<file path="config.mk">
export PLATFORM = ihp-sg13g2
export DESIGN_NAME = spi_cmd_ctrl
export DESIGN_NICKNAME = d
export VERILOG_FILES = /design/src/rtl/display_spi_pkg.sv /design/src/rtl/spi_cmd_ctrl.sv
export SDC_FILE = /design/constraint.sdc
export NUM_CORES = 1
export LEC_CHECK = 0
export BUFFER_PORTS_ARGS = -buffer_cell sg13g2_buf_2
export CAP_MARGIN = 0
export CORE_MARGIN = 17
export CORE_UTILIZATION = 50
export DETAILED_ROUTE_END_ITERATION = 6
export PLACE_DENSITY = 0.71
export SLEW_MARGIN = 10
export SYNTH_ARGS = -nofsm -noshare
export SYNTH_HDL_FRONTEND = slang
export SYNTH_SLANG_ARGS = --single-unit
</file>
<file path="constraint.sdc">
create_clock -name clk -period 1.8 [get_ports clk]
set_input_delay 0.18 -clock clk [delete_from_list [all_inputs] [get_ports clk]]
set_output_delay 0.18 -clock clk [all_outputs]
set_load 0.01 [all_outputs]
</file>
<file path="src/rtl/display_spi_pkg.sv">
// Shared definitions for the display SPI command path: opcodes and sequencer states.
// Pure declarations, no logic or latency of its own.
// Imported by the command sequencer and by host-side models / future read-back logic.
package display_spi_pkg;

    // Opcodes carried in the first byte of each select window.
    localparam logic [7:0] CMD_WRITE  = 8'h01;
    localparam logic [7:0] CMD_BRIGHT = 8'h02;
    localparam logic [7:0] CMD_SWAP   = 8'h03;
    localparam logic [7:0] CMD_CTRL   = 8'h04;

    // Command sequencer states.
    typedef enum logic [2:0] {
        ST_CMD        = 3'd0,
        ST_ADDR_HI    = 3'd1,
        ST_ADDR_LO    = 3'd2,
        ST_DATA       = 3'd3,
        ST_ARG_BRIGHT = 3'd4,
        ST_ARG_CTRL   = 3'd5,
        ST_DISCARD    = 3'd6
    } state_t;

    // Increment that sticks at all-ones instead of wrapping.
    function automatic logic [7:0] sat_inc8(input logic [7:0] v);
        return (v == 8'hFF) ? v : v + 8'd1;
    endfunction

endpackage

</file>
<file path="src/rtl/spi_cmd_ctrl.sv">
// Decodes the spi_slave byte stream of one select window into framebuffer writes, swap and control registers.
// Latency: every output is registered and reflects an accepted byte one clk later.
// No backpressure: a byte may arrive every cycle; bytes with ss low are dropped and the window restarts.
module spi_cmd_ctrl
    import display_spi_pkg::*;
#(
    parameter int         ADDR_WIDTH   = 11,
    parameter logic [7:0] BRIGHT_RESET = 8'h80
) (
    input  logic                  clk,
    input  logic                  rst,
    input  logic                  ss,
    input  logic [7:0]            rx_data,
    input  logic                  rx_valid,
    output logic                  wr_en,
    output logic [ADDR_WIDTH-1:0] wr_addr,
    output logic [7:0]            wr_data,
    output logic                  swap,
    output logic [7:0]            brightness,
    output logic                  enable,
    output logic [7:0]            err_count
);

    state_t                state_q, state_d;
    logic [7:0]            addr_hi_q, addr_hi_d;
    // Address of the next DATA byte; separate from wr_addr so wr_addr holds between writes.
    logic [ADDR_WIDTH-1:0] ptr_q, ptr_d;

    logic                  wr_en_d;
    logic [ADDR_WIDTH-1:0] wr_addr_d;
    logic [7:0]            wr_data_d;
    logic                  swap_d;
    logic [7:0]            bright_d;
    logic                  enable_d;
    logic [7:0]            err_d;
    logic [15:0]           full_addr;

    assign full_addr = {addr_hi_q, rx_data};

    // Next-state and output decode; ss low always returns to CMD and accepts nothing.
    always_comb begin
        state_d   = state_q;
        addr_hi_d = addr_hi_q;
        ptr_d     = ptr_q;
        wr_en_d   = 1'b0;
        wr_addr_d = wr_addr;
        wr_data_d = wr_data;
        swap_d    = 1'b0;
        bright_d  = brightness;
        enable_d  = enable;
        err_d     = err_count;

        if (!ss) begin
            state_d = ST_CMD;
        end else if (rx_valid) begin
            case (state_q)
                ST_CMD: begin
                    case (rx_data)
                        CMD_WRITE:  state_d = ST_ADDR_HI;
                        CMD_BRIGHT: state_d = ST_ARG_BRIGHT;
                        CMD_CTRL:   state_d = ST_ARG_CTRL;
                        CMD_SWAP: begin
                            swap_d  = 1'b1;
                            state_d = ST_DISCARD;
                        end
                        default: begin
                            err_d   = sat_inc8(err_count);
                            state_d = ST_DISCARD;
                        end
                    endcase
                end
                ST_ADDR_HI: begin
                    addr_hi_d = rx_data;
                    state_d   = ST_ADDR_LO;
                end
                ST_ADDR_LO: begin
                    // Host sends a 16-bit address; only the low ADDR_WIDTH bits are meaningful.
                    ptr_d   = ADDR_WIDTH'(full_addr);
                    state_d = ST_DATA;
                end
                ST_DATA: begin
                    wr_en_d   = 1'b1;
                    wr_addr_d = ptr_q;
                    wr_data_d = rx_data;
                    ptr_d     = ptr_q + ADDR_WIDTH'(1);
                end
                ST_ARG_BRIGHT: begin
                    bright_d = rx_data;
                    state_d  = ST_DISCARD;
                end
                ST_ARG_CTRL: begin
                    enable_d = rx_data[0];
                    state_d  = ST_DISCARD;
                end
                default: begin
                    state_d = state_q;
                end
            endcase
        end
    end

    // State, address working registers and all outputs, with synchronous reset.
    always_ff @(posedge clk) begin
        if (rst) begin
            state_q    <= ST_CMD;
            addr_hi_q  <= 8'h00;
            ptr_q      <= '0;
            wr_en      <= 1'b0;
            wr_addr    <= '0;
            wr_data    <= 8'h00;
            swap       <= 1'b0;
            brightness <= BRIGHT_RESET;
            enable     <= 1'b0;
            err_count  <= 8'h00;
        end else begin
            state_q    <= state_d;
            addr_hi_q  <= addr_hi_d;
            ptr_q      <= ptr_d;
            wr_en      <= wr_en_d;
            wr_addr    <= wr_addr_d;
            wr_data    <= wr_data_d;
            swap       <= swap_d;
            brightness <= bright_d;
            enable     <= enable_d;
            err_count  <= err_d;
        end
    end

endmodule

</file>
Yosys cells after proc, flatten, opt, wreduce, memory -nomap -nowiden
Cells that the tools add are included.
- input bits: 12
- output and inout port bits: 38
- logic and storage cells: 47
- flip-flop bits (word level): 55
- bitwise operators: 5
- $add $sub $neg: 2
- reduce and logical (&&, ||, !) cells: 15
- muxes and demuxes: 5
- equality and inequality tests: 10
- operator list (kind ; count):
    11-bit one-hot mux with 2 select lines ; 1
    8-bit by 2-bit equality test with 1-bit output, second input constant ; 2
    3-bit AND reduction ; 5
    3-bit one-hot mux with 4 select lines ; 1
    11-bit by 1-bit adder with 11-bit output, second input constant ; 1
    3-bit one-hot mux with 3 select lines ; 1
    8-bit by 1-bit adder with 8-bit output, second input constant ; 1
    8-bit by 1-bit equality test with 1-bit output, second input constant ; 1
    8-bit by 3-bit equality test with 1-bit output, second input constant ; 1
    8-bit equality test, second input constant ; 1
    4-bit OR reduction ; 2
    3-bit by 2-bit equality test with 1-bit output, second input constant ; 2
    3-bit equality test, second input constant ; 2
    1-bit inverter ; 5
    5-bit AND reduction ; 1
    4-bit nonzero test ; 1
    2-bit OR reduction ; 2
    3-bit by 1-bit equality test with 1-bit output, second input constant ; 1
    3-bit logical NOT ; 1
    3-bit OR reduction ; 1
    1-bit 2-to-1 mux ; 2
    2-bit AND reduction ; 1
    2-bit nonzero test ; 1

Logic depth before layout (Yosys ltp)
Gate-level depths: netlist of run 1.
- depth in word-level cells: 4
- depth in mapped cells: 8
- gate-level depth less buffers: 5

Worst setup path after synthesis of run 1
OpenSTA, ideal clock, no wires.
- path type: register to register
- start point: reg state_q[0]
- end point: reg err_count[3]
- cell stages (with the launch flop): 7
- required time: 1676 ps
- period minus slack after synthesis: 995 ps
- setup time: 124 ps
- setup slack: 805 ps
- data arrival time: 871 ps
- path buffers: 1
- path through: dfrbpq_1 buf_8 nor2_2 nor2b_2 nand3_1 or3_1 a21oi_2
- longest elaborated chain between the ends: 2
- ends and longest elaborated chain (item ; line ; text):
    start: declaration ; spi_cmd_ctrl.sv:24 ; state_t state_q, state_d;
    start signal: assignment ; spi_cmd_ctrl.sv:116 ; state_q <= state_d;
    3-bit logical NOT ; spi_cmd_ctrl.sv:56 ; case (state_q)
    5-bit AND reduction (no line) ; - ;
    end signal: assignment ; spi_cmd_ctrl.sv:125 ; err_count <= err_d;
    end: declaration ; spi_cmd_ctrl.sv:21 ; output logic [7:0] err_count
No other way between the ends.
A chain may end at the register's enable or synchronous reset.

Final worst setup path of run 1
- start point: reg state_q[2]
- end point: reg wr_addr[1]
- longest elaborated chain between the ends: 2
- ends and longest elaborated chain (item ; line ; text):
    3-bit by 2-bit equality test with 1-bit output ; spi_cmd_ctrl.sv:56 ;
    3-bit AND reduction (no line) ; - ;
    end signal: assignment ; spi_cmd_ctrl.sv:120 ; wr_addr <= wr_addr_d;
    end: declaration ; spi_cmd_ctrl.sv:16 ; output logic [ADDR_WIDTH-1:0] wr_addr,
No other way between the ends.

==> flow_summary.toml, run 1 <==
[status]
result_of_the_run = "complete, no violations"

[critical_path]
crit_required_ps = 1910
reg2reg_setup_slack_ps = 440
worstPathArrival_ps = 1470
cp.buffers_inverters = 1
worst_path_max_delay_cell = "nor2_1"
critical_path.cell_chain = "nand3b_1 -> nor2_1 -> buf_1 -> nand2_1 -> a21oi_1"
slowest_delay_ps = 390
setup.worst_path.class = "reg2reg"
cp_top_family = "simple AND/OR/NAND/NOR gates"
critical_path.max_fanout = 8
critPathLaunchType = "flip-flop"
worst_setup_path_end_kind = "flip-flop"

[route]
viasPerCell = 5.55
drc_errors = 0
ant_nets = 0
drt_first_iter_violations = 128
detailedRoute.firstPassIterationCount = 4
drt-wirelength-per-cell_um = 21.3
wl_mm = 9.30
route.vias.total = 2424

[pwr]
p_clk_frac = 0.200
design_power_total_uw = 2210
p_int_uw = 1880
p_leak_uw = 0.260
maximum_vdd_drop_uv = 6080
netSwitchingFraction = 0.149
p_switching_uw = 329
power_per_cell_area_nw_per_um2 = 366
pwr-share-comb = 0.044
pwr-share-seq = 0.755

[sta]
fanout_violations = 0
grt_setup_unrepaired = "false"
final_max_slew_viol_count = 0
final-setup-viol-count = 0
fin_tns_setup_ps = 0
fin_ws_ps = 445
final.period_utilization = 0.753
worst_pin_slew_ps = 422
fmax_mhz = 738
timing.slew.headroom = 0.832
final-hold-violation-count = 0
fin_worst_skew_ps = 6.02
fin_hold_ws_ps = 143
post-route-min-period_ps = 1360

[die]
core_region_area_um2 = 9860
tapcell.inserted = 0
placement_rows = 26
fp.dieW_um = 135
die_height_um = 135
number_of_i_o_pins = 50
initial_utilization = 0.515
die-area_um2 = 18200

[synthesis]
synth_seq_area_share = 0.531
synth.distinct_cells = 32
synth_area_leader_cell = "dfrbpq_1"
synth.area.mux_share = 0.00357
synth_compound_area_frac = 0.141
synthesis.area_um2 = 5080
avgSynthCellArea_um2 = 15.8
synth_top_cell_area_share = 0.531
synth_simple_gate_area_share = 0.249
yosys_warnings = 1
dominant_combinational_cell_family_by_area_after_synthesis = "simple AND/OR/NAND/NOR gates"
syn-instance-count = 321
ys_seq_elements = 55
yosys.area_share.xor_xnor = 0.0229
synth_top_cells_by_area = "dfrbpq_1 (53%), nand2_1 (9.7%), a21oi_1 (8.0%)"

[grt]
gr_util_all_layers = 0.0756
grt_pass1_vias = 2465
gr_ovfl_total = 0
pin_count_of_the_biggest_net_entering_global_routing = 9
antenna_violations_before_repair = 0
grt_pass1_wl_mm = 15.4

[clock_network]
cts-htree-levels = 3
post_cts_resized = 0
cts-buffers-inserted = 9
cts.root.buffer_cell = "buf_4"
worst_skew_pair.late_latency_ps = 240
cts_setup_buffers = 0
cts.sink_count = 55
cts_tree = "done"
maximum_count_of_clock_buffers_along_a_single_path = 2
cts_hold_buffers = 0
cts.clk_slew.worst_paths_ps = 50

[finish]
instances_no_fill = 437
insertedDiodeCount = 0
most-common-layout-cells = "nand2_1 (68), dfrbpq_1 (55), tiehi (55), buf_2 (49), a21oi_1 (45)"
design.final.nets = 450
fillerInstances = 541
syn_to_final_growth_pct = 18.8
most_frequent_standard_cell_in_the_layout_excluding_fill_and_tap_cells = "nand2_1"
layout-drive-gt1-share = 0.142

[placement]
place.gp.congestion = 0.511
place_hpwl_mm = 7.37
place_worst_setup_slack_ps = 405
place.detailed.instances = 427
portBuffers = 49

[worst_hold_path]
hp-class = "in2reg"

[flow_run]
max_cap_viols = 0
## power groups by stage
| stage | Clock [uW] | Sequential [uW] | Combinational [uW] |
|---|---|---|---|
| after global placement | 0 | 1690 | 94.3 |
| after global routing | 505 | 1660 | 112 |
| after floorplan | 0 | 1690 | 65.2 |
| final | 442 | 1670 | 97.8 |
| after detailed placement | 0 | 1690 | 95.9 |
| after CTS | 455 | 1660 | 96.2 |
## cells in the mapped netlist, drive strengths merged
library cell,n
xnor2,1
nor2,21
or3,3
nand2b,5
xor2,7
tiehi,1
nand3b,4
a21oi,46
a21o,4
a22oi,5
nand4,9
dfrbpq,55
nor3,13
mux2,1
and2,4
o21ai,19
nand2,68
inv,10
nor2b,3
and3,2
and4,3
nor4,4
nand3,6
or2,3
buf,23
a221oi,1
## registers in the layout (all words and copies together), names as in the netlist
| signal | cells |
|---|---|
| brightness | 8 |
| state_q | 3 |
| ptr_q | 11 |
| enable | 1 |
| swap | 1 |
| wr_addr | 11 |
| wr_en | 1 |
| wr_data | 8 |
| err_count | 8 |
| addr_hi_q | 3 |
## cells by family after synthesis
kind of cell           Yosys count
AO/OA/AOI/OAI                   75
XOR/XNOR                         8
buffers and inverters           33
flip-flops                      55
multiplexers                     1
other                            1
AND/OR/NAND/NOR                148
## metal layers
metal	share of wire	vias to the layer above	track usage	wire, um
Metal2	0.53	1072	0.193	4920
Metal3	0.45	41	0.118	4190
Metal5	0.00022	-	0	2
Metal1	-	1309	-	-
Metal4	0.021	2	0	194
## worst register-to-register path, stage delays in order, from the launching register on
cell      delay [ps]
dfrbpq_1         210
nand3b_1         220
nor2_1           390
buf_1            250
nand2_1           90
a21oi_1           60
## cell type report
cell class                 instances  area (um^2)  area share
multi-input combinational        232         2110       0.350
clock buffer                       9          131      0.0217
timing repair buffer              75          633       0.105
tie                               55          399      0.0662
clock inverter                     1         5.44    0.000903
inverter                          10         54.4     0.00903
sequential                        55         2690       0.447
## through the flow
stage | instance area (um^2) | utilization
global route | 6030 | 0.612
finish | 6030 | 0.612
detailed placement | 5890 | 0.598
floorplan | 5470 | -
global placement | 5890 | 0.598
CTS | 6030 | 0.612
## worst paths after layout
path | from | end | cells past startpoint
setup / recovery | state_q[2] | wr_addr[1] | 5
hold / removal | rx_data[6] | wr_data[6] | 3
setup reg to reg | state_q[2] | wr_addr[1] | 5
hold reg to reg | wr_addr[2] | wr_addr[2] | 2
Power figures use the tool's default switching activity.
==> inputs of run 2 (changes only) <==
PLACE_DENSITY = 0.73   (was 0.71)
clock period = 1.2 ns   (was 1.8 ns; I/O delays follow)
==> flow_summary.toml, run 2 (synthesized netlist as in run 1, its figures left out) <==
[route]
drc_errors = 0
metal3WireLength_mm = 4.28
detail_route.wirelength.metal2_mm = 5.38
routed-wl-metal4_um = 255
detailedRoute.firstPassIterationCount = 4
ant_nets = 0
viasPerCell = 5.55
wl_mm = 9.92
drt-wirelength-per-cell_um = 21.4
drt_first_iter_violations = 126
route.vias.total = 2568

[die]
placement_rows = 26
die_height_um = 135
initial_utilization = 0.515
tapcell.inserted = 0
core_region_area_um2 = 9860
fp.dieW_um = 135
die-area_um2 = 18200
number_of_i_o_pins = 50

[finish]
most_frequent_standard_cell_in_the_layout_excluding_fill_and_tap_cells = "nand2_1"
most-common-layout-cells = "nand2_1 (68), tiehi (55), dfrbpq_1 (52), buf_2 (52)"
layout-drive-gt1-share = 0.156
design.final.nets = 476
syn_to_final_growth_pct = 23.4
insertedDiodeCount = 0
reg.largest.list = "ptr_q: 11 flops, wr_addr: 11 flops"

[clock_network]
cts-htree-levels = 3
cts_tree = "done"
cts.sink_count = 55
cts.clk_slew.worst_paths_ps = 50
cts_hold_buffers = 0
cts.root.buffer_cell = "buf_4"
cts-buffers-inserted = 9
worst_skew_pair.late_latency_ps = 240
maximum_count_of_clock_buffers_along_a_single_path = 2

[pwr]
p_leak_uw = 0.248
maximum_vdd_drop_uv = 12300
design_power_total_uw = 3320
power_per_cell_area_nw_per_um2 = 529

[sta]
timing.slew.headroom = 0.915
fin_hold_ws_ps = 53.8
final-setup-viol-count = 0
post-route-min-period_ps = 1170
fin_worst_skew_ps = 7.20
final_max_slew_viol_count = 0
final.period_utilization = 0.979
final-hold-violation-count = 0
worst_pin_slew_ps = 214
fanout_violations = 0
fmax_mhz = 852

[worst_hold_path]
hp-class = "in2reg"

[critical_path]
worst_path_max_delay_cell = "dfrbpq_2"
cp.buffers_inverters = 2
setup.worst_path.class = "reg2reg"
slowest_delay_ps = 200
reg2reg_setup_slack_ps = 30
critPathLaunchType = "flip-flop"
cp_top_family = "simple AND/OR/NAND/NOR gates"
crit_required_ps = 1320
worstPathArrival_ps = 1290
critical_path.max_fanout = 7
critical_path.cell_chain = "nand3b_1 -> buf_1 -> nor2b_2 -> buf_8 -> nand3_1 -> or3_1 -> a21oi_2"
worst_setup_path_end_kind = "flip-flop"

[grt]
pin_count_of_the_biggest_net_entering_global_routing = 9
gr_util_all_layers = 0.0791
gr_ovfl_total = 0
antenna_violations_before_repair = 0
grt_pass1_wl_mm = 16.0
grt_pass1_vias = 2561

[status]
result_of_the_run = "complete, no violations"

[placement]
portBuffers = 49
place_hpwl_mm = 7.89
place.gp.congestion = 0.510

[flow_run]
max_cap_viols = 0
-- run 2: layout make-up --
class | instances | area [um^2]
multi-input cells | 232 | 2110
clock inverters | 1 | 5.44
inverters | 10 | 54.4
repair buffers | 101 | 865
clock buffers | 9 | 131
fillers | 523 | 3590
flip-flops and latches | 55 | 2700
tie cells | 55 | 399
-- run 2: power by group --
group	internal (uW)	switching, uW
logic	59.3	107
clock network	279	373
registers	2490	9.10
-- run 2: metrics by stage --
step | worst slack [ps] | area, um^2 | setup TNS [ps] | cells | util
after floorplan | 205 | 5470 | 0 | 375 | -
after global placement | 83.0 | 6060 | 0 | 448 | 0.615
after detailed placement | 69.1 | 6060 | 0 | 448 | 0.615
after CTS | 48.5 | 6200 | 0 | 458 | 0.628
after global routing | -17.3 | 6270 | -51.5 | 463 | 0.636
final | 25.6 | 6270 | 0 | 463 | 0.636
-- run 2: worst paths after layout --
check / cells after the start / startpoint / endpoint
max: 7 / state_q[2] / err_count[3]
min: 2 / rst / ptr_q[0]
min reg2reg: 2 / brightness[4] / brightness[4]
max reg2reg: 7 / state_q[2] / err_count[3]
-- run 2: what timing repair did --
| action | CTS | global route |
|---|---|---|
| setup buffers | 0 | 5 |
| endpoints found under the setup margin | 0 | 30 |
| resized for setup | 0 | 5 |
-- run 2: metal layers --
layer	track usage	vias to the layer above	share of wire
Metal5	0	-	0.0012
Metal4	0	2	0.026
Metal3	0.118	58	0.43
Metal2	0.209	1139	0.54
Metal1	-	1369	-
